## src/rtl/fetch_stage_if.sv

```systemverilog
// rtl/fetch_stage_if.sv - instruction ROM read port between fetch_stage (master) and imem (slave)
interface fetch_stage_if;
  logic        imem_req;
  logic [31:0] imem_addr;
  logic [31:0] imem_rdata;

  modport master (output imem_req, output imem_addr, input imem_rdata);
  modport slave  (input imem_req, input imem_addr, output imem_rdata);
endinterface

```

## src/rtl/fetch_stage.sv

```systemverilog
// rtl/fetch_stage.sv - MIPS IF stage and IF/ID register with a one-entry skid buffer
// Optional performance counters are built when FETCH_PERF_CNT_EN is defined.
module fetch_stage #(
  parameter logic [31:0] RESET_PC = 32'h0000_0000
) (
  input  logic                 clk,
  input  logic                 reset,
  input  logic                 stall,
  input  logic                 redirect,
  input  logic [31:0]          redirect_pc,
  fetch_stage_if.master        imem,
  output logic [31:0]          IRD,
  output logic [31:0]          pc_ID,
  output logic                 valid_ID,
  output logic [31:0]          stall_cnt,
  output logic [31:0]          flush_cnt
);
  typedef enum logic [1:0] {IDLE, RUN, HELD} state_t;

  state_t      state;
  logic [31:0] pc_F;
  logic        inflight;
  logic [31:0] inflight_pc;
  logic        skid_valid;
  logic [31:0] skid_ir;
  logic [31:0] skid_pc;
  logic        req;

  // A full skid only exists while stall is low and drains the cycle stall rises,
  // so it never has to block the request that keeps the stream gap-free.
  assign req            = (state != IDLE) & stall & ~redirect & ~reset;
  assign imem.imem_req  = req;
  assign imem.imem_addr = pc_F;

  always_ff @(posedge clk) begin
    if (reset) begin
      state       <= IDLE;
      pc_F        <= RESET_PC;
      inflight    <= 1'b0;
      inflight_pc <= '0;
      skid_valid  <= 1'b0;
      skid_ir     <= '0;
      skid_pc     <= '0;
      IRD         <= '0;
      pc_ID       <= '0;
      valid_ID    <= 1'b0;
    end else begin
      inflight <= req;
      if (req) begin
        pc_F        <= pc_F + 32'd4;
        inflight_pc <= pc_F;
      end
      if (redirect) begin
        // Any response landing this cycle belongs to the abandoned path.
        state      <= RUN;
        pc_F       <= {redirect_pc[31:2], 2'b00};
        IRD        <= '0;
        pc_ID      <= '0;
        valid_ID   <= 1'b0;
        skid_valid <= 1'b0;
      end else begin
        unique case (state)
          IDLE:    state <= RUN;
          RUN:     if (inflight && !stall) state <= HELD;
          HELD:    if (stall) state <= RUN;
          default: state <= IDLE;
        endcase
        if (stall) begin
          if (skid_valid) begin
            IRD        <= skid_ir;
            pc_ID      <= skid_pc + 32'd4;
            valid_ID   <= 1'b1;
            skid_valid <= 1'b0;
          end else if (inflight) begin
            IRD      <= imem.imem_rdata;
            pc_ID    <= inflight_pc + 32'd4;
            valid_ID <= 1'b1;
          end else begin
            IRD      <= '0;
            valid_ID <= 1'b0;
          end
        end else if (inflight) begin
          skid_valid <= 1'b1;
          skid_ir    <= imem.imem_rdata;
          skid_pc    <= inflight_pc;
        end
      end
    end
  end

`ifdef FETCH_PERF_CNT_EN
  logic [31:0] stall_q;
  logic [31:0] flush_q;

  always_ff @(posedge clk) begin
    if (reset) begin
      stall_q <= '0;
      flush_q <= '0;
    end else begin
      if (!stall && valid_ID) stall_q <= stall_q + 32'd1;
      if (redirect)           flush_q <= flush_q + 32'd1;
    end
  end

  assign stall_cnt = stall_q;
  assign flush_cnt = flush_q;
`else
  assign stall_cnt = '0;
  assign flush_cnt = '0;
`endif
endmodule

```

## src/flat_wrapper.sv

```systemverilog
// flat-port wrapper written by rule: the top's interface ports become plain ports
module fetch_stage_flat 
#(
  parameter logic [31:0] RESET_PC = 32'h0000_0000
)
  (clk, reset, stall, redirect, redirect_pc, IRD, pc_ID, valid_ID, stall_cnt, flush_cnt, imem_imem_req, imem_imem_addr, imem_imem_rdata);
  fetch_stage_if imem_i ();
  input  logic clk;
  input  logic reset;
  input  logic stall;
  input  logic redirect;
  input  logic [31:0] redirect_pc;
  output logic [31:0] IRD;
  output logic [31:0] pc_ID;
  output logic valid_ID;
  output logic [31:0] stall_cnt;
  output logic [31:0] flush_cnt;
  output wire logic [$bits(imem_i.imem_req)-1:0] imem_imem_req;
  output wire logic [$bits(imem_i.imem_addr)-1:0] imem_imem_addr;
  input wire logic [$bits(imem_i.imem_rdata)-1:0] imem_imem_rdata;
  assign imem_imem_req = imem_i.imem_req;
  assign imem_imem_addr = imem_i.imem_addr;
  assign imem_i.imem_rdata = imem_imem_rdata;
  fetch_stage #(.RESET_PC(RESET_PC)) u_core (.clk(clk), .reset(reset), .stall(stall), .redirect(redirect), .redirect_pc(redirect_pc), .imem(imem_i), .IRD(IRD), .pc_ID(pc_ID), .valid_ID(valid_ID), .stall_cnt(stall_cnt), .flush_cnt(flush_cnt));
endmodule
```

## config.mk

```make
export PLATFORM = ihp-sg13g2
export DESIGN_NAME = fetch_stage_flat
export DESIGN_NICKNAME = d
export VERILOG_FILES = /design/src/rtl/fetch_stage_if.sv /design/src/rtl/fetch_stage.sv /design/src/flat_wrapper.sv
export SDC_FILE = /design/constraint.sdc
export NUM_CORES = 1
export LEC_CHECK = 0
export BUFFER_PORTS_ARGS = -buffer_cell sg13g2_buf_2
export CORE_UTILIZATION = 45
export CTS_CLUSTER_SIZE = 7
export DETAILED_ROUTE_END_ITERATION = 10
export PLACE_DENSITY = 0.67
export SLEW_MARGIN = 20
export SYNTH_ARGS = -nofsm -noshare
export SYNTH_HDL_FRONTEND = slang
export SYNTH_SLANG_ARGS = --single-unit
export TNS_END_PERCENT = 30
```

## constraint.sdc

```tcl
create_clock -name clk -period 3.2 [get_ports clk]
set_clock_uncertainty 0.05 [all_clocks]
set_input_delay 0.16 -clock clk [delete_from_list [all_inputs] [get_ports clk]]
set_output_delay 0.16 -clock clk [all_outputs]
set_load 0.05 [all_outputs]
```

==> results.md, run 1 <==
- First-pass GRT wire length: 61,100 um
- Post-synthesis cell count: 1,235
- DRC: 0
- Num Clock Sinks: 189
- Core area: 0.0409 mm2
- WL final: 39,400 um
- CTS tree: done
- Postcts setup bufs: 0
- Hold depth: 3
- 1st-iter DRT viols: 401
- Sequential area share after synthesis: 49.1%
- Final min period: 2030 ps
- Status: complete, but fails checks
- WP data arrival: 2230 ps
- Synth warnings: 1
- CTS clock-pin slew for the worst setup and hold paths: 30 ps
- Clk Latency, worst-skew pair: 370 ps
- Max-fanout violation count: 1
- Failing checks: fanout limit
- Routed WL per cell: 23.1 um
- Synth Area per Inst: 15.3 um2
- CTS buffer count: 49
- Clock root cell: buf_8
- Final Wtd Congestion: 0.556
- Worst-margin pin slew: 425 ps
- Initial core utilization: 46.1%
- PwrDens: 246 mW/mm2
- Routed vias: 9,126
- R2R Path Start: u_core.skid_valid
- Via density: 5.34
- DP HPWL: 30,900 um
- Die area: 0.0574 mm2
- Worst setup EP type: flip-flop
- # nets final: 1,776
- Max-slew violation count: 0
- Area grow syn2layout: 27.5%
- Rel. slew slack: 83.0%
- Reg2reg setup slack: 1170 ps
- Worst Path Required: 3400 ps
- Port Buffers: 159
- Hold Path Class: in2reg
- Post-synth cell types: 40
- Gr usage total: 8.86%
- Top FF cell, synth: dfrbpq_1
- Non-Filler Instances: 1,709
- CP max FO: 8
- Fmax: 493 MHz
- Leak: 1180 nW
- RSZ-0062 raised after global routing: false
- Final setup fails: 0
- Row count: 53
- Die W: 240 um
- Top Ports: 230
- Post-cts sizing count: 0
- Vias in the first global route: 9,514
- Total grt overflow: 0
- Die height: 240 um
- H-tree depth: 5
- Setup tns final: 0 ps
- Hold path start: redirect
- Synthesized flop and latch total: 189
- Antenna cell count: 0
- Max VDD drop: 5120 uV
- Final Cycle Share: 63.4%
- Worst reg2reg path depth: 10
- Taps Inserted: 0
- Post-Syn Area: 0.0188 mm2
- Final ANT Viol Nets: 0
- Placed cell count: 1,595
- MaxCap Viol Count: 0
- CP Launch Type: flip-flop
- Share of cells above drive strength 1: 13.2%
- Crit. Startpoint: u_core.skid_valid
- Setup CP Type: reg2reg
- Drt pass-1 iters: 4
- Fin. Hold Viols: 0
- Clock tree buffer depth: 3
- Largest net degree at the start of global routing: 17
- Antenna violations before repair: 0
[stage by stage]
stage / utilization, % / total power, W / instance area [um2] / setup slack [ps] / hold slack (ps)
3_5_place_dp: 52.6 / 0.00366 / 21500 / 1180 / 233
5_1_grt: 58.8 / 0.00607 / 24000 / 978 / 39.6
6_report: 58.8 / 0.00591 / 24000 / 1170 / 39.9
2_1_floorplan: - / 0.00358 / 20700 / 1640 / 216
4_1_cts: 58.8 / 0.00592 / 24000 / 1180 / 22.6
3_3_place_gp: 52.6 / 0.00366 / 21500 / 1240 / 228
[final timing paths]
| check | end |
|---|---|
| hold reg to reg | u_core.pc_ID[13] |
| setup reg to reg | u_core.pc_ID[23] |
| setup / recovery | u_core.pc_ID[23] |
| hold / removal | u_core.imem.imem_addr[29] |
[critical path: stages (launching register included)]
cell and delay [ps]:
dfrbpq_1 270, buf_1 200, buf_1 150, buf_1 170, nand3_1 100, o21ai_1 80, nand4_1 180, buf_1 190
nor4_2 260, mux2_1 220, nand3_1 40
[layout make-up]
| class | instances | area (um2) |
|---|---|---|
| Fill cell | 2238 | 16800 |
| Inverter | 17 | 94.3 |
| Timing Repair Buffer | 341 | 3330 |
| Multi-Input combinational cell | 853 | 7960 |
| Clock inverter | 3 | 16.3 |
| Clock buffer | 49 | 1500 |
| Tie cell | 257 | 1870 |
| Sequential cell | 189 | 9260 |
[flip-flops by register name, indices dropped and copies added (netlist names)]
signal                 cells
u_core.imem.imem_addr     30
u_core.IRD                32
u_core.skid_pc            30
u_core.skid_ir            32
u_core.state               2
u_core.skid_valid          1
u_core.inflight            1
u_core.inflight_pc        30
u_core.pc_ID              30
u_core.valid_ID            1
[Yosys cell counts (2+ instances only)]
master | count | share of area, %
nand2_1 | 247 | 9.5
dfrbpq_1 | 189 | 49
buf_1 | 136 | 5.2
a21oi_1 | 111 | 5.3
o21ai_1 | 95 | 4.6
nor2_1 | 73 | 2.8
nand3_1 | 54 | 2.6
a22oi_1 | 51 | 2.9
mux2_1 | 29 | 2.8
nand2b_1 | 29 | 1.4
nor2b_1 | 26 | 1.3
nand4_1 | 25 | 1.4
buf_2 | 20 | 0.96
nand3b_1 | 19 | 1.3
nor3_1 | 19 | 0.91
inv_1 | 16 | 0.46
buf_4 | 11 | 0.85
and2_1 | 10 | 0.48
nor4_1 | 9 | 0.52
xnor2_1 | 8 | 0.62
a221oi_1 | 6 | 0.46
buf_8 | 6 | 0.75
a21o_1 | 5 | 0.34
or2_1 | 5 | 0.24
xor2_1 | 5 | 0.39
and4_1 | 4 | 0.31
mux2_2 | 4 | 0.42
nor4_2 | 4 | 0.46
or4_1 | 3 | 0.23
or4_2 | 3 | 0.26
and3_1 | 2 | 0.13
nand2b_2 | 2 | 0.15
nor3_2 | 2 | 0.17
[per-layer routing]
| layer | GRT usage (%) | routed length [um] |
|---|---|---|
| Metal2 | 21.6 | 21200 |
| Metal3 | 14.6 | 17900 |
| Metal4 | 0 | 374 |
| Metal5 | 0 | 0 |
[layout by cell type, fill, tap and decap left out, drive strengths merged]
cell           n
a21o           5
a21oi        111
a221oi         6
a22oi         51
and2          11
and3           2
and4           4
buf          328
dfrbpq       189
dlygate4sd3   62
inv           20
mux2          33
nand2        247
nand2b        31
nand3         54
nand3b        19
nand4         25
nor2          74
nor2b         26
nor3          21
nor4          13
o21ai         95
or2            5
or3            1
or4            6
tiehi        189
tielo         68
xnor2          8
xor2           5
[power breakdown]
group,internal [W],switching [W],total (W)
logic,0.000131,0.000281,0.000413
registers,0.00325,0.0000303,0.00328
clock network,0.00149,0.000726,0.00221
[what timing repair did]
action,CTS,global route
endpoints found under the setup margin,0,0
endpoints found under the hold margin,62,0
hold buffers,62,0
[cell families (layout without fill, tap and decap cells)]
logic type	count (synthesis)	count (layout)	share of synthesized area, %
xor+xnor	13	13	1.00
simple gates	539	539	24.4
other cells	2	257	0.0770
flops	189	189	49.1
compound gates	268	268	13.7
mux	33	33	3.22
buf+inv	191	410	8.54
No activity file was read; power rests on OpenSTA's default activity.
==> run 2, diff against run 1 <==
clock period = 1.9 ns   (was 3.2 ns; I/O delays follow)
==> run 2 against run 1 <==
  * The run still ends with fanout limit unresolved
  * Largest cell class unchanged
  * Highest routed layer is now Metal5
  * Sequential cell count did not move
  * Die area is the same
  * First-iteration DRC count down 3.7%
==> results.md, run 2 (same netlist as run 1, synthesis figures left out) <==
- CTS clock-pin slew for the worst setup and hold paths: 30 ps (about the same)
- Largest net degree at the start of global routing: 17 (unchanged)
- Commonest non-fill, non-tap cell in the layout: nand2_1
- Final setup fails: 0 (unchanged)
- Hold Path Class: in2reg
- Failing checks: fanout limit
- WL final: 39,800 um (+0.90%)
- Reg2reg setup slack: 130 ps (-1040 ps)
- First-pass GRT wire length: 61,300 um (+0.28%)
- CP Launch Type: flip-flop
- Fin worst setup slack: 131 ps (-1040 ps)
- Top Ports: 230 (unchanged)
- Filler cells: 2,186 (-2.3%)
- Num Clock Sinks: 189 (unchanged)
- Post-Route Utilization: 59.3% (+0.48 points)
- Final Wtd Congestion: 0.550 (-0.94%)
- PwrDens: 410 mW/mm2 (+67%)
- Die height: 240 um (unchanged)
- Rel. slew slack: 80.3% (-2.7 points)
- Row count: 53 (unchanged)
- Gr usage total: 8.97% (+0.12 points)
- Clock root cell: buf_8
- DP HPWL: 30,900 um (+0.12%)
- Post-cts sizing count: 0 (unchanged)
- Die area: 0.0574 mm2 (unchanged)
- Slowest cell on the critical path: nand3b_1
- Antenna violations before repair: 0 (unchanged)
- Core area: 0.0409 mm2 (unchanged)
- Worst reg2reg path depth: 9 (-1)
- 1st-iter DRT viols: 386 (-3.7%)
- Final ANT Viol Nets: 0 (unchanged)
- Leak: 1170 nW (-0.11%)
- Status: complete, but fails checks
- Fin. Hold Viols: 0 (unchanged)
- Setup CP Type: reg2reg
- Metal2 wire length: 20,900 um (-1.6%)
- Area grow syn2layout: 28.6%
- Max-slew violation count: 0 (unchanged)
- Port Buffers: 159 (unchanged)
- Worst-margin pin slew: 494 ps (+68.6 ps)
- Clk Latency, worst-skew pair: 370 ps (about the same)
- Clock tree buffer depth: 3 (unchanged)
- CP max FO: 8 (unchanged)
- Final min period: 1770 ps (-260 ps)
- Taps Inserted: 0 (unchanged)
- Antenna cell count: 0 (unchanged)
- Most frequent cells in the layout: nand2_1 (247), dfrbpq_1 (189), tiehi (189)
- Max VDD drop: 8340 uV (+63%)
- CTS buffer count: 49 (unchanged)
- Hold depth: 3 (unchanged)
- Top Registers: u_core.IRD (32), u_core.skid_ir (32)
- WP data arrival: 1980 ps (-250 ps)
- CTS tree: done
- Worst Path Required: 2110 ps (-1290 ps)
- Placed Area: 0.0216 mm2 (+0.69%)
- Worst setup EP type: flip-flop
- Vias in the first global route: 9,501 (-0.14%)
- H-tree depth: 5 (unchanged)
- DR WL Metal3: 18,000 um (+1.1%)
- Share of cells above drive strength 1: 13.7% (+0.52 points)
- Final Cycle Share: 93.1% (+30 points)
- DR WL Metal4: 824 um (+120%)
- Setup tns final: 0 ps (unchanged)
- Post-route cell area: 0.0242 mm2 (+0.82%)
- Crit path cell chain: buf_8 -> buf_4 -> buf_1 -> nand3_1 -> a22oi_1 -> nand3b_1 -> nor4_1 -> mux2_1 -> nand2_1
- Via density: 5.37 (+0.65%)
- DRC: 0 (unchanged)
- Crit-path max cell delay: 290 ps (+20 ps)
- Die W: 240 um (unchanged)
- Max-fanout violation count: 1 (unchanged)
- Total grt overflow: 0 (unchanged)
- Routed WL per cell: 23.1 um (about the same)
- Fmax: 565 MHz (+15%)
- # nets final: 1,792 (+0.90%)
- Setup Slack @ Placement: 149 ps (-1030 ps)
- Initial core utilization: 46.1% (unchanged)
- RSZ-0062 raised after global routing: false
- MaxCap Viol Count: 0 (unchanged)
- Drt pass-1 iters: 4 (unchanged)
- Routed vias: 9,271 (+1.6%)
[run 2: cell count changes in the layout (fill, tap and decap cells not counted), sizes merged]
cell	change
buf	+13
dlygate4sd3	+3
[run 2: through the flow]
step           power [W]  std cells  hold slack [ps]
4_1_cts          0.00998       1725             29.4
2_1_floorplan    0.00604       1490              151
5_1_grt           0.0102       1725             76.5
3_3_place_gp     0.00617       1608              221
3_5_place_dp     0.00617       1608              231
6_report         0.00994       1725             46.8
[run 2: power by group]
group | switching [W] | internal, W
Clock | 0.00121 | 0.00250
Combinational | 0.000474 | 0.000226
Sequential | 0.0000517 | 0.00547
Total | 0.00174 | 0.00820
[run 2: layer usage]
layer	part of all wire, %	track usage [%]
Metal4	2.1	0
Metal2	52	21.9
Metal3	45	14.8
Metal5	0.13	0
[run 2: path summary, 6_finish.rpt]
check                                        from               end
worst max-delay path            u_core.skid_valid  u_core.pc_ID[27]
worst min-delay path                     redirect   u_core.state[0]
worst max register to register  u_core.skid_valid  u_core.pc_ID[27]
worst min register to register   u_core.pc_ID[17]  u_core.pc_ID[17]
[run 2: final cells by class]
class	instances	area [um2]	share of cell area [%]
repair buffers	357	3520	14.5
inverters	17	94.3	0.390
tie cells	257	1870	7.70
flip-flops and latches	189	9260	38.2
clock buffers	49	1500	6.21
clock inverters	3	16.3	0.0674
multi-input cells	853	7960	32.9
[run 2: timing repair]
| action | in CTS | in global routing |
|---|---|---|
| endpoints found under the hold margin | 87 | 0 |
| setup buffers | 0 | 0 |
| hold buffers | 65 | 0 |
[run 2: critical path, delay by kind of cell (launching register included)]
family	cells	cell delay (ps)
and+or+nand+nor	4	640
buffers and inverters	3	340
DFF	1	250
muxes	1	220
AOI/OAI and AO/OA	1	150
==> run 3, diff against run 2 <==
CORE_ASPECT_RATIO = 2   (was default)
==> run 3 against run 2 <==
  * The run still ends with fanout limit unresolved
  * First-iteration DRC count up 40%
  * Count of clock-buffer cells in the layout unchanged
  * Utilization up 1.1 points
  * Sequential power about the same
  * Total power up 15%
  * Die area up 1.5%
  * Critical path depth down 2
  * Global-route usage down 0.12 points
  * Register-to-register slack better by 20 ps
  * Final area up 3.2%
==> results.md, run 3 (same netlist as run 1, synthesis figures left out) <==
- Final ANT Viol Nets: 0 (unchanged)
- Final Cycle Share: 92.0% (-1.1 points)
- DP HPWL: 30,700 um (-0.85%)
- Total grt overflow: 0 (unchanged)
- DRC: 0 (unchanged)
- Filler cells: 2,213 (+1.2%)
- Max VDD drop: 8310 uV (-0.45%)
- CTS clock-pin slew for the worst setup and hold paths: 20 ps (about the same)
- Drt pass-1 iters: 5 (+1)
- Initial core utilization: 45.5% (-0.56 points)
- Die W: 180 um (-25%)
- Commonest non-fill, non-tap cell in the layout: nand2_1
- Leak: 1180 nW (+0.16%)
- Final min period: 1750 ps (-20.3 ps)
- Routed WL per cell: 22.3 um (-3.4%)
- Cts hold-fix bufs: 60 (-7.7%)
- Crit-path max cell delay: 310 ps (+20 ps)
- Failing checks: fanout limit
- Max-fanout violation count: 1 (unchanged)
- Most frequent cells in the layout: nand2_1 (247), dfrbpq_1 (189), tiehi (189)
- Status: complete, but fails checks
- CTS tree: done
- Register Area: 0.00926 mm2 (unchanged)
- Top Ports: 230 (unchanged)
- Antenna cell count: 0 (unchanged)
- Footprint of the multi-input gates: 0.00796 mm2 (unchanged)
- Crit path cell chain: nand4_1 -> buf_2 -> or4_1 -> nor4_2 -> a22oi_1 -> o21ai_1 -> nor2b_1
- Setup CP Type: reg2reg
- CTS buffer count: 49 (unchanged)
- Setup tns final: 0 ps (unchanged)
- H-tree depth: 5 (unchanged)
- Metal3 Usage GRT: 12.8% (-1.9 points)
- WL final: 38,600 um (-2.9%)
- Via density: 5.35 (-0.50%)
- PwrDens: 455 mW/mm2 (+11%)
- Rel. slew slack: 87.2% (+6.9 points)
- Non-Filler Instances: 1,735 (+0.58%)
- Core area: 0.0414 mm2 (+1.2%)
- RSZ-0062 raised after global routing: false
- Taps Inserted: 0 (unchanged)
- Largest net degree at the start of global routing: 17 (unchanged)
- Max-slew violation count: 0 (unchanged)
- Final setup fails: 0 (unchanged)
- Gr usage total: 8.86% (-0.12 points)
- Worst Path Required: 2010 ps (-100 ps)
- # nets final: 1,802 (+0.56%)
- MaxCap Viol Count: 0 (unchanged)
- Antenna violations before repair: 0 (unchanged)
- Final Wtd Congestion: 0.543 (-1.4%)
- Slowest cell on the critical path: nand4_1
- Clk Latency, worst-skew pair: 290 ps (-80 ps)
- Clock root cell: buf_16
- Placed cell count: 1,623 (+0.93%)
- Postcts setup bufs: 0 (unchanged)
- Share of cells above drive strength 1: 13.8% (+0.094 points)
- Cell family with most CP delay: simple AND/OR/NAND/NOR gates
- Post-cts sizing count: 0 (unchanged)
- WP data arrival: 1860 ps (-120 ps)
- Hold Path Class: in2reg
- Worst setup EP type: flip-flop
- Critical path depth: 7 (-2)
- Worst reg2reg path depth: 7 (-2)
- Hold depth: 4 (+1)
- CP Launch Type: flip-flop
- Die height: 324 um (+35%)
- Row count: 76 (+43%)
- Top Registers: u_core.IRD (32), u_core.skid_ir (32)
- CP max FO: 7 (-1)
- Die area: 0.0583 mm2 (+1.5%)
- Fmax: 572 MHz (+1.2%)
- Num Clock Sinks: 189 (unchanged)
- CP bufs+invs: 1 (-2)
- Area grow syn2layout: 32.6%
- Routed vias: 9,278 (+0.076%)
- Metal4 Use GR: 0.258% (+0.26 points)
- 1st-iter DRT viols: 540 (+40%)
- Most used routing layer: Metal2
- First-pass GRT wire length: 61,000 um (-0.45%)
- Vias in the first global route: 9,302 (-2.1%)
- Worst-margin pin slew: 321 ps (-173 ps)
- Clock tree buffer depth: 3 (unchanged)
- Fin. Hold Viols: 0 (unchanged)
- Port Buffers: 159 (unchanged)
- GR Util Metal2: 23.2% (+1.3 points)
## run 3: changes by cell type in the layout (fill, tap and decap cells not counted), sizes merged
cell	change
buf	+15
dlygate4sd3	-5
## run 3: worst min-delay path: stages
cell and delay, ps:
buf_2 60, a22oi_1 70, or2_1 80, o21ai_1 40
## run 3: power breakdown
group          internal [W]  switching, W
clock               0.00374       0.00142
combinational      0.000222      0.000469
sequential          0.00548     0.0000495
total               0.00944       0.00194
## run 3: worst paths after layout
kind                            start                         to  slack, ps
max          u_core.imem.imem_addr[3]  u_core.imem.imem_addr[17]        150
min                   redirect_pc[31]  u_core.imem.imem_addr[31]         50
max reg2reg  u_core.imem.imem_addr[3]  u_core.imem.imem_addr[17]        150
min reg2reg          u_core.pc_ID[15]           u_core.pc_ID[15]        240
## run 3: layout make-up
| class | count | area share (%) |
|---|---|---|
| sequential | 189 | 37.1 |
| multi-input combinational | 853 | 31.9 |
| timing repair buffer | 367 | 14.3 |
| clock buffer | 49 | 8.89 |
| tie | 257 | 7.46 |
| inverter | 17 | 0.378 |
| clock inverter | 3 | 0.0654 |
## run 3: stage by stage
stage	area [um2]	power, W	setup WS, ps	util (%)	hold WS, ps
after floorplan	20700	0.00604	342	-	151
after global placement	21800	0.00616	237	52.6	225
after detailed placement	21800	0.00617	195	52.6	230
after CTS	25000	0.0114	204	60.4	11.1
after global routing	25000	0.0117	7.10	60.4	48.8
final	25000	0.0114	151	60.4	52.4
## run 3: routing by layer
layer	wire [um]	share of wire (%)
Metal5	0	0
Metal4	1400	3.6
Metal2	21300	55
Metal3	15900	41
